File: config.mk
export PLATFORM = ihp-sg13g2
export DESIGN_NAME = mult_dot_acc
export DESIGN_NICKNAME = d
export VERILOG_FILES = /design/src/rtl/mult_dot_acc.sv
export SDC_FILE = /design/constraint.sdc
export NUM_CORES = 1
export LEC_CHECK = 0
export BUFFER_PORTS_ARGS = -buffer_cell sg13g2_buf_2
export CORE_UTILIZATION = 57
export DETAILED_ROUTE_END_ITERATION = 6
export PLACE_DENSITY_LB_ADDON = 0.25
export SYNTH_ARGS = -nofsm -noshare
export SYNTH_HDL_FRONTEND = slang
export SYNTH_SLANG_ARGS = --single-unit
File: constraint.sdc
create_clock -name clk -period 2.8 [get_ports clk]
set_input_delay 0.42 -clock clk [delete_from_list [all_inputs] [get_ports clk]]
set_output_delay 0.42 -clock clk [all_outputs]
set_load 0.02 [all_outputs]
File: src/rtl/mult_dot_acc.sv
// Dot-product accumulator fed by an unsigned N x M multiplier: one product register
// stage, then an accumulator that presents sum/count/overflow once per vector.
module mult_dot_acc #(
  parameter int N  = 8,
  parameter int M  = N,
  parameter int G  = 4,
  parameter int CW = 8,
  localparam int W = N + M + G
) (
  input  logic          clk,
  input  logic          rst,
  input  logic          in_valid,
  output logic          in_ready,
  input  logic [N-1:0]  in_a,
  input  logic [M-1:0]  in_b,
  input  logic          in_last,
  output logic          out_valid,
  input  logic          out_ready,
  output logic [W-1:0]  out_sum,
  output logic [CW-1:0] out_count,
  output logic          out_ovf,
  output logic [0:0]    o_dbg_state
);

  // Handshakes: a transfer happens on a rising edge where valid && ready. Producers
  // hold valid and data stable until the transfer; in_ready depends on registers only,
  // and out_* stay stable while out_valid is high.

  localparam logic [0:0]    ST_ACC  = 1'b0;
  localparam logic [0:0]    ST_DONE = 1'b1;
  localparam logic [CW-1:0] CNT_MAX = '1;

  logic [0:0]    r_state;
  logic          r_first;
  logic [W-1:0]  r_acc;
  logic [CW-1:0] r_cnt;
  logic          r_ovf;
  logic [N+M-1:0] r_p_reg;
  logic          r_p_last;
  logic          r_p_vld;

  logic           w_in_fire;
  logic           w_out_fire;
  logic           w_drain;
  logic [N-1:0]   w_a;
  logic [M-1:0]   w_b;
  logic [N+M-1:0] w_prod;
  logic [W-1:0]   w_acc_base;
  logic [W:0]     w_add;
  logic           w_ovf_base;
  logic [CW-1:0]  w_cnt_next;

  assign w_drain    = r_p_vld && (r_state == ST_ACC);
  assign in_ready   = !r_p_vld || (r_state == ST_ACC);
  assign w_in_fire  = in_valid && in_ready;
  assign out_valid  = (r_state == ST_DONE);
  assign w_out_fire = out_valid && out_ready;

  // Operands are gated so an idle, undriven input bus cannot reach the product register.
  assign w_a    = in_valid ? in_a : '0;
  assign w_b    = in_valid ? in_b : '0;
  assign w_prod = {{M{1'b0}}, w_a} * {{N{1'b0}}, w_b};

  assign w_acc_base = r_first ? '0 : r_acc;
  assign w_ovf_base = r_first ? 1'b0 : r_ovf;
  assign w_add      = {1'b0, w_acc_base} + {{(G+1){1'b0}}, r_p_reg};
  assign w_cnt_next = r_first ? CW'(1) :
                      ((r_cnt == CNT_MAX) ? r_cnt : r_cnt + 1'b1);

  // Product stage: a new pair may load in the same cycle the old one drains.
  always_ff @(posedge clk) begin
    if (rst) begin
      r_p_reg  <= '0;
      r_p_last <= 1'b0;
      r_p_vld  <= 1'b0;
    end else if (w_in_fire) begin
      r_p_reg  <= w_prod;
      r_p_last <= in_last;
      r_p_vld  <= 1'b1;
    end else if (w_drain) begin
      r_p_vld  <= 1'b0;
    end
  end

  always_ff @(posedge clk) begin
    if (rst) begin
      r_state <= ST_ACC;
      r_first <= 1'b1;
      r_acc   <= '0;
      r_cnt   <= '0;
      r_ovf   <= 1'b0;
    end else begin
      case (r_state)
        ST_ACC: begin
          if (w_drain) begin
            r_acc   <= w_add[W-1:0];
            r_ovf   <= w_ovf_base | w_add[W];
            r_cnt   <= w_cnt_next;
            r_first <= r_p_last;
            if (r_p_last) r_state <= ST_DONE;
          end
        end
        ST_DONE: begin
          if (w_out_fire) r_state <= ST_ACC;
        end
        default: r_state <= ST_ACC;
      endcase
    end
  end

  assign out_sum     = r_acc;
  assign out_count   = r_cnt;
  assign out_ovf     = r_ovf;
  assign o_dbg_state = r_state;

endmodule
; ---- After elaboration in Yosys (flattened, before gate mapping)
; Cells that the tools add are included.
; W data, S select, Z words.
[classes]
add_sub_neg = 2
multipliers = 1
div_mod_pow = 0
magnitude_cmp = 0
eq_ne = 2
n_shift = 0
n_mux = 12
bitwise_logic = 2
n_reduce_logical = 8
[op_table]
columns = operator, count
row1 = $mux W8, 4
row2 = $add A20 B16 Y21, 1
row3 = $mux W20, 1
row4 = $mul A8 B8 Y16, 1
row5 = $add A8 B1 Y8 const B, 1
row6 = $eq A8 B8 Y1 const B, 1
row7 = $mux W1, 6
row8 = $logic_and A1 B1 Y1, 3
row9 = $reduce_and A3 Y1, 1
row10 = $ne A2 B2 Y1 const B, 1
row11 = $pmux W1 S2, 1
row12 = $reduce_and A2 Y1, 1
row13 = $reduce_bool A2 Y1, 1
row14 = $logic_not A1 Y1, 1
row15 = $logic_or A1 B1 Y1, 1
row16 = $not A1 Y1, 1
row17 = $or A1 B1 Y1, 1
[word_totals]
regBits = 49
latchBits = 0
mem_bits_rw = 0
mem_bits_ro = 0
in_bits = 21
mem_count = 0

; ---- Longest topological paths before layout
; Gate-level depths: netlist of run 1.
[depth]
word_depth = 4
mapped_depth = 19
mapped_depth_nobuf = 16

; ---- Least setup slack after synthesis of run 1
; OpenSTA, ideal clock, no wires.
[synth_timing]
kind = input to register
startpoint = input port in_b[6]
endpoint = register r_p_reg[14]
arrival_ns = 2.586
required_ns = 2.672
slack_ns = 0.085
cell_stages = 18
n_path_buf = 2
path_cell_list = buf_4 > nand2_1 > o21ai_1 > buf_2 > xnor2_1 > xnor2_1 > mux2_1 > xnor2_1 > xnor2_1 > o21ai_1 > a221oi_1 > a221oi_1 > a21oi_1 > nor3_2 > o21ai_1 > a221oi_1 > xnor2_1 > a21oi_1
[synth_between]
elab_chain_cells = 2
[synth_rtl]
columns = item, line_no
row1 = start: declaration, 15  ; input logic [M-1:0] in_b,
row2 = $mux W8, 61  ; assign w_b = in_valid ? in_b : '0;
row3 = $mul A8 B8 Y16, 62  ; assign w_prod = {{M{1'b0}}, w_a} * {{N{1'b0}}, w_b};
row4 = end signal: assignment, 77  ; r_p_reg <= w_prod;
row5 = end: declaration, 38  ; logic [N+M-1:0] r_p_reg;
; No other way between the ends.
; A chain may end at the register's enable or synchronous reset.

; ---- Final worst setup path of run 1
[layout_timing]
startpoint = input port in_a[1]
endpoint = register r_p_reg[12]
[layout_between]
elab_chain_cells = 2
[layout_rtl]
columns = item, line_no
row1 = start: declaration, 14  ; input logic [N-1:0] in_a,
row2 = $mux W8, 60  ; assign w_a = in_valid ? in_a : '0;
row3 = $mul A8 B8 Y16, 62
; No other way between the ends.

==> results, run 1 <==
- The CTS tree is built.
- The synthesized cell area is between 10000 and 15000 um2.
- The post-route netlist has 10.5% of its cells at a drive strength greater than 1.
- The number of remaining DRC errors is 0.
- The post-route cell area is 13400 um2.
- The critical path runs through a total of 20 cells.
- The first detailed-routing pass ran for 4 iterations.
- The die is 176 um tall.
- The floorplan core area is 19700 um2.
- The required time of the critical path is ~2.9 ns.
- Ranked by instance count, the synthesized netlist is headed by 170 x nand2_1, 97 x nor2_1, 87 x o21ai_1.
- 53 I/O pins were placed.
- The area share of the largest cell type after synthesis is 21.0%.
- By area the synthesized netlist is led by dfrbpq_1 21%, nand2_1 11%, xnor2_1 8.4%.
- Buffers placed on the I/O ports in this run total 52.
- In this design, the critical path's most frequently occurring cell is buf_1.
- The wire length on Metal2 is 12100 um.
- The worst setup margin is 0.0602 ns.
- For this run, the slowest stage of the critical path takes 0.21 ns.
- The row count is 37.
- Data on the critical path arrives at its endpoint at 2.79 ns.
- The reg-to-reg setup timing slack is around 0.18 ns.
- The count of state elements after synthesis is 49.
- For this design the ratio of total power to cell area is approximately 160 nW/um2.
- The number of cells on the worst reg-to-reg path is 18.
- The cell with the largest stage delay on the worst path is a21o_2.
- Per report_power, the combinational group accounts for 33.0% of the total.
- The area taken by flip-flops and latches is 2400 um2.
- In the synthesized netlist, the number of instances is 976.
- The cell taking the most area after synthesis is dfrbpq_1.
- The highest routing layer actually used is Metal4.
- Hold is met by 0.304 ns.
- Summed over all layers, the global routing overflow is 0.
- Once placement finished, the instance area stood at 12400 um2.
- For this run, the post-layout net count is 1202.
- After layout, the worst path uses 97.9% of the clock period.
- Entering global routing, the biggest net connects 9 pins.
- Among all cell types in the netlist, the one instantiated most often is nand2_1.
- In the routed layout, each cell is associated on average with a via count of 5.84.
- The total detailed-routing wirelength is 22800 um.
- The flow ran to the end, and the final reports show no timing, DRC or antenna violations.
- The area growth from synthesis to layout is 17.5%.
- The register with the most flip-flops in the layout has 20 of them.
- Together, buffers and inverters on the worst path number 4.
- The share of total power dissipated in sequential elements is a little under half.
- From left edge to right edge, the die measures 176 um.
- In this run the clock root is driven by a buf_8.
- The wire length of the first global-routing pass is 36000 um.
- The die outline area is 31100 um2.
- The number of fillers in the final layout is 1078.
- The path class of the tightest hold or removal check is flip-flop to flip-flop.
- The category of the worst setup path capture point is a flip-flop.
- The internal power of the cells totals around 1.6 mW.
- The kind of cell with the highest combined delay along the critical path is compound AO/OA/AOI/OAI gates.
- The count of endpoints failing hold in the final timing report is 0.
- VDD sags by at most 0.00462 V.
- The tool flagged a number of max-cap violations equal to 0.
- Across the routed clock network, the largest skew measured is about 0.0054 ns.
- The deepest clock path buffer count is 2.
- The number of nets still failing antenna checks after routing is 0.
- In this run the mean area of a mapped cell was 11.7 um2.
- The routed length on Metal4 is 942 um.
- For this design the total switching power over the nets is 0.611 mW.
- The final core area utilization is 67.9%.
- Counting instances, the worst hold path has a depth of 2.
- The slew at the pin closest to its max-slew limit is 0.271 ns.
- Total power for the finished layout comes to 2.18 mW.
- The starting density of the core is 57.8%.
- Dividing the detail-routed wire length by the instance count gives 19.2 um.
- The worst setup path is of the input pin to flip-flop kind.
- The number of pins with negative max-slew slack in the final report is 0.
- The startpoint of the lowest-slack register-to-register path is out_sum[0]$_SDFFE_PP0P_.
- The most used flip-flop cell after synthesis is dfrbpq_1.
- Setup repair after global routing could not meet its margin everywhere.
- The clock share of power is between 10% and 20%.
- Clock latency on the worst-skew pair, taken at its later pin, is ~0.18 ns.
- The clock tree synthesis step divided the H-tree into 3 levels.
- The number of global-route vias before repair is 6555.
- The aggregate global-route resource usage is 9.36%.
- Net switching is between 20 and 30% of the power.
- After synthesis, flip-flops and latches occupy 21.0% of the total area.
- Setup violations remaining at the end of the flow were counted as 0.
- The capturing point of the worst reg2reg path is out_sum[19]$_SDFFE_PP0P_.
- The warning count from the yosys run is 1.
- The hold path endpoint is out_ovf$_SDFFE_PP0P_.
- The headroom to the max-slew limit is 89.2%.
- Detailed placement ended at an HPWL of 17400 um.
- The number of sinks on the clock net is between 40 and 50.
- The number of CTS-inserted buffers is 9.
- Routability-driven placement finished with a final weighted congestion of 0.473.
- The largest fanout on the critical path is 6.
- The initial DRC count is 439.
- The element type at the critical path start is an input pin.
- The detailed-route via count is 6924.
- Static timing analysis puts the maximum clock frequency at 365 MHz.
- The initial antenna violation count was 0.
- The worst-case setup slack after placement is -0.0898 ns.
- The worst hold path begins at out_ovf$_SDFFE_PP0P_.
- Traced cell by cell, the critical path runs through buf_16 > nand2_2 > xor2_1 > buf_1 > mux2_1 > o21ai_1 > a22oi_1 > a21o_2 > buf_1 > and3_1 > a221oi_1 > a221oi_1 > nor4_1 > a21o_1 > buf_1 > or2_1 > a22oi_1 > xnor2_1 > mux2_1 > nor2_1.
- After clock tree synthesis, the clock-pin slew on the worst setup and hold paths is ~0.030 ns.
- For this design the static power due to leakage is 457 nW.
- 0 antenna diodes ended up in the layout.
- The count of distinct cell types in the synthesized netlist is 37.
- The final critical delay including setup and external delays is ~2.7 ns.
- The wire length on Metal3 is 9750 um.
- The max-fanout violation count is 0.
- The number of well taps is 0.
- The total area of multi-input combinational cells is between 8000 and 9000 um2.
==> what timing repair did <==
item                                   CTS  global route
gates resized for setup                  0            59
endpoints found under the hold margin    0             0
setup endpoints to repair                0            11
setup buffers                            0            49
hold buffers                             0             0
==> cells in the final DEF, fill, tap and decap left out, types with 20 or more instances in the layout <==
| cell type | n |
|---|---|
| dfrbpq_1 | 47 |
| nand2b_1 | 24 |
| xor2_1 | 41 |
| o21ai_1 | 87 |
| nand3_1 | 40 |
| buf_1 | 152 |
| inv_1 | 32 |
| and2_1 | 34 |
| nor2_1 | 95 |
| a21oi_1 | 58 |
| nor3_1 | 24 |
| a221oi_1 | 20 |
| a22oi_1 | 28 |
| xnor2_1 | 66 |
| nand2_1 | 160 |
| tiehi | 49 |
| buf_2 | 62 |
==> cells by family (layout without fill, tap and decap cells) <==
logic type	after synthesis	in the layout	synth area share [%]
compound gates	224	224	20.1
xor+xnor	107	107	13.6
buf+inv	108	270	8.02
flops	49	49	21.0
mux	18	18	2.86
other cells	1	49	0.0636
simple gates	469	469	34.3
==> stage by stage <==
| step | instances | setup TNS [ns] |
|---|---|---|
| after floorplan | 1024 | 0 |
| after global placement | 1121 | -0.139 |
| final | 1186 | 0 |
| after global routing | 1186 | -0.481 |
| after CTS | 1137 | 0 |
| after detailed placement | 1121 | -0.234 |
==> final cells by class <==
cell class | instances | share of cell area (%)
clock buffer | 9 | 1.58
clock inverter | 7 | 0.284
inverter | 25 | 1.02
multi-input combinational | 818 | 61.1
sequential | 49 | 17.9
tie | 49 | 2.65
timing repair buffer | 229 | 15.5
==> routing by layer <==
layer | vias up | track usage (%)
Metal4 | 0 | 0
Metal2 | 3045 | 23.9
Metal1 | 3698 | -
Metal5 | - | 0
Metal3 | 181 | 14.6
==> worst max path at each step <==
stage                     startpoint                        to  slack [ns]
after floorplan              in_b[6]  r_p_reg[14]$_SDFFE_PP0P_        0.09
after global placement       in_b[3]  r_p_reg[14]$_SDFFE_PP0P_       -0.07
after detailed placement     in_b[3]  r_p_reg[14]$_SDFFE_PP0P_       -0.09
after CTS                    in_b[3]  r_p_reg[14]$_SDFFE_PP0P_         0.1
after global routing         in_a[1]  r_p_reg[14]$_SDFFE_PP0P_       -0.10
final                        in_a[1]  r_p_reg[12]$_SDFFE_PP0P_        0.06
==> worst min-delay path, delay by kind of cell (launching register included) <==
kind | cells | cell delay (ns)
flip-flops | 1 | 0.17
AO/OA/AOI/OAI | 1 | 0.05
AND/OR/NAND/NOR | 1 | 0.04
==> power groups by stage <==
stage / clock network (mW) / registers, mW / logic [mW]
final: 0.428 / 1.03 / 0.719
after floorplan: 0 / 1.02 / 0.518
after global routing: 0.462 / 1.04 / 0.795
after CTS: 0.435 / 1.03 / 0.646
after global placement: 0 / 1.04 / 0.632
after detailed placement: 0 / 1.04 / 0.644
Power figures use the tool's default switching activity.
==> run 2, diff against run 1 <==
--- a/config.mk
+++ b/config.mk
@@ -8,6 +8,7 @@
 export BUFFER_PORTS_ARGS = -buffer_cell sg13g2_buf_2
 export CORE_UTILIZATION = 57
 export DETAILED_ROUTE_END_ITERATION = 6
+export HOLD_SLACK_MARGIN = 0.12
 export PLACE_DENSITY_LB_ADDON = 0.25
 export SYNTH_ARGS = -nofsm -noshare
 export SYNTH_HDL_FRONTEND = slang
==> constraint.sdc (replaced) <==
create_clock -name clk -period 2.8 [get_ports clk]
set_input_delay 0 -clock clk [delete_from_list [all_inputs] [get_ports clk]]
set_output_delay 0 -clock clk [all_outputs]
set_load 0.02 [all_outputs]
==> run 2 against run 1 <==
  * Combinational power down 15%
  * Critical path depth is 2 lower
  * Non-clock buffer count down 100
  * Routed wire length down 9.1%
  * Final cell count decreased by 8.4%
  * Sequential cell count stayed put
  * Critical endpoint is now out_sum[19]$_SDFFE_PP0P_
  * Largest power group unchanged
==> results, run 2 (synthesis gave the netlist of run 1 again) <==
- The initial antenna violation count came to 0 (unchanged).
- The final worst clock skew is 0.00515 ns (-0.000297 ns).
- The post-synthesis to final-layout area growth is 7.86%.
- The number of CTS-inserted buffers is 9 (unchanged).
- The aggregate global-route resource usage came to 9.13% (-0.22 points).
- STA classifies the critical path endpoint as a flip-flop.
- The worst slack on hold paths is 0.206 ns (-0.0976 ns).
- The achievable frequency is 379 MHz (+3.7%).
- The total detailed-routing wirelength is 20700 um (-9.1%).
- The share of total power consumed by net switching is 27.5% (-0.50 points).
- The total power density per cell area is 168 nW/um2 (+3.3%).
- The wire length of the first global-routing pass is 35400 um (-1.5%).
- The number of flip-flops in the largest register is 20 (unchanged).
- The number of fillers in the final layout is 1164 (+8.0%).
- The max-fanout violation count is 0 (unchanged).
- The fraction of final layout cells sized beyond drive strength 1 was 7.37% (-3.2 points).
- The most common cell after layout, fill and taps aside is nand2_1.
- The number of well taps is 0 (unchanged).
- The clock transition at the registers of the reported paths is 0.03 ns (about the same).
- The headroom to the max-slew limit came to 87.6% (-1.6 points).
- The static leakage is 505 nW (+10%).
- The number of placed instances, taps included is 1056 (-5.8%).
- The cell-internal power is 1.50 mW (-4.5%).
- The count of maximum capacitance violations is 0 (unchanged).
- The switching power total is 0.569 mW (-6.9%).
- The post-detailed-placement half-perimeter wirelength came to 16800 um (-3.4%).
- The die span in x is 176 um (unchanged).
- The final critical delay including setup and external delays is 2.64 ns (-0.0979 ns).
- The library cells used most frequently in the layout, excluding fill and tap cells, are 170 x nand2_1, 97 x nor2_1, 87 x o21ai_1.
- The net count reported at finish is 1102 (-8.3%).
- The total of buffers placed on input and output ports is 52 (unchanged).
- The deepest clock path buffer count came to 2 (unchanged).
- The run finished with clean final reports.
- The antenna diode instance count is 0 (unchanged).
- The number of setup violations in the final report is 0 (unchanged).
- The final weighted congestion in routability-driven placement is 0.472 (-0.17%).
- The sequential share of power came to 49.9% (+2.5 points).
- The final instance count without filler cells was 1086 (-8.4%).
- The worst ir drop on vdd is 0.00673 V (+46%).
- The number of global-route vias before repair was 6403 (-2.3%).
- The power consumption is 2.07 mW (-5.2%).
- The number of sinks on the clock net is 49 (unchanged).
- The number of remaining DRC errors was 0 (unchanged).
- The die outline area is 31100 um2 (unchanged).
- The largest fanout on the critical path is 7 (+1).
- The data arrival time at the worst-slack endpoint is 2.69 ns (-0.10 ns).
- The clock tree root driver cell is buf_8.
- The combinational cell fraction of total power was 29.5% (-3.5 points).
- The starting density of the core is 57.8% (unchanged).
- The clock latency of the later-clocked register in the worst-skew pair came to 0.18 ns (about the same).
- The pin count of the biggest net entering global routing is 9 (unchanged).
- The row count is 37 (unchanged).
- The sum of negative setup slack was 0 ns (unchanged).
- The number of nets still failing antenna checks after routing is 0 (unchanged).
- The final clock period utilization by the worst path is 94.4% (-3.5 points).
- The die boundary height came to 176 um (unchanged).
- The slew at the pin closest to its max-slew limit is 0.311 ns (+0.0398 ns).
- The overflow left after global routing is 0 (unchanged).
- The clock share of power is 20.6% (+1.0 points).
- The critical path is of the flip-flop to flip-flop type.
- The initial DRC count is 318 (-28%).
- The average via count per standard cell is 5.90 (+1.1%).
- TritonCTS built the clock tree.
- The maximum level of the CTS H-tree came to 3 (unchanged).
- The number of pins with negative max-slew slack in the final report was 0 (unchanged).
- The floorplan core area is 19700 um2 (unchanged).
- The I/O pin count is 53 (unchanged).
- The count of endpoints failing hold in the final timing report was 0 (unchanged).
- The tightest min-delay check is of the input pin to flip-flop type.
- The detailed-route via count is 6412 (-7.4%).
- The element type at the critical path start is a flip-flop.
- The length of the first detailed-routing pass in iterations came to 4 (unchanged).
- The average detailed-routed wire length per instance came to 19.1 um (-0.74%).
- The required time of the critical path is 2.85 ns (about the same).
==> run 2: power by group through the flow <==
stage	combinational, mW	sequential (mW)	clock [mW]
2_1_floorplan	0.518	1.02	0
3_3_place_gp	0.593	1.04	0
3_5_place_dp	0.601	1.04	0
4_1_cts	0.606	1.03	0.437
5_1_grt	0.683	1.04	0.462
6_report	0.610	1.03	0.426
==> run 2: layout make-up <==
class	count	area [um2]	area share, %
clock buffer	9	212	1.73
sequential	49	2400	19.5
timing repair buffer	129	1070	8.66
multi-input combinational	818	8090	65.8
clock inverter	7	38.1	0.310
inverter	25	136	1.11
tie	49	356	2.89
==> run 2: metal layers <==
| layer | up-vias | global-route usage [%] | wire length, um |
|---|---|---|---|
| Metal4 | 0 | 0 | 575 |
| Metal3 | 127 | 14.6 | 9080 |
| Metal5 | - | 0 | 0 |
| Metal2 | 2791 | 22.8 | 11100 |
| Metal1 | 3494 | - | - |
==> run 2: repair_timing <==
action | in CTS | in global routing
hold buffers | 3 | 0
gates resized for setup | 0 | 1
setup buffers | 0 | 11
hold endpoints to repair | 3 | 0
endpoints found under the setup margin | 0 | 5
==> run 2: path summary, 6_finish.rpt <==
| check | startpoint | end | slack [ns] | cells past startpoint |
|---|---|---|---|---|
| max | out_sum[0]$_SDFFE_PP0P_ | out_sum[19]$_SDFFE_PP0P_ | 0.16 | 18 |
| min | in_a[0] | r_p_reg[0]$_SDFFE_PP0P_ | 0.21 | 4 |
| max reg2reg | out_sum[0]$_SDFFE_PP0P_ | out_sum[19]$_SDFFE_PP0P_ | 0.16 | 18 |
| min reg2reg | out_ovf$_SDFFE_PP0P_ | out_ovf$_SDFFE_PP0P_ | 0.28 | 2 |
==> run 2: worst max-delay path: stages, from the launching register on <==
cell and delay (ns):
dfrbpq_1 0.22, a21o_1 0.14, a221oi_1 0.17, buf_1 0.12, o21ai_1 0.07, buf_2 0.10, a21oi_2 0.07, o21ai_1 0.15
o21ai_1 0.12, a22oi_1 0.17, or4_1 0.25, a22oi_1 0.16, nand3_1 0.12, a22oi_1 0.15, o21ai_1 0.12, and2_2 0.13
and3_2 0.11, xnor2_1 0.09, nor2_1 0.05
==> run 2: through the flow <==
step	worst slack, ns	util [%]	area [um2]
2_1_floorplan	0.411	-	11800
3_3_place_gp	0.207	60.3	11900
3_5_place_dp	0.128	60.3	11900
4_1_cts	0.0974	61.9	12200
5_1_grt	-0.0262	62.3	12300
6_report	0.158	62.3	12300
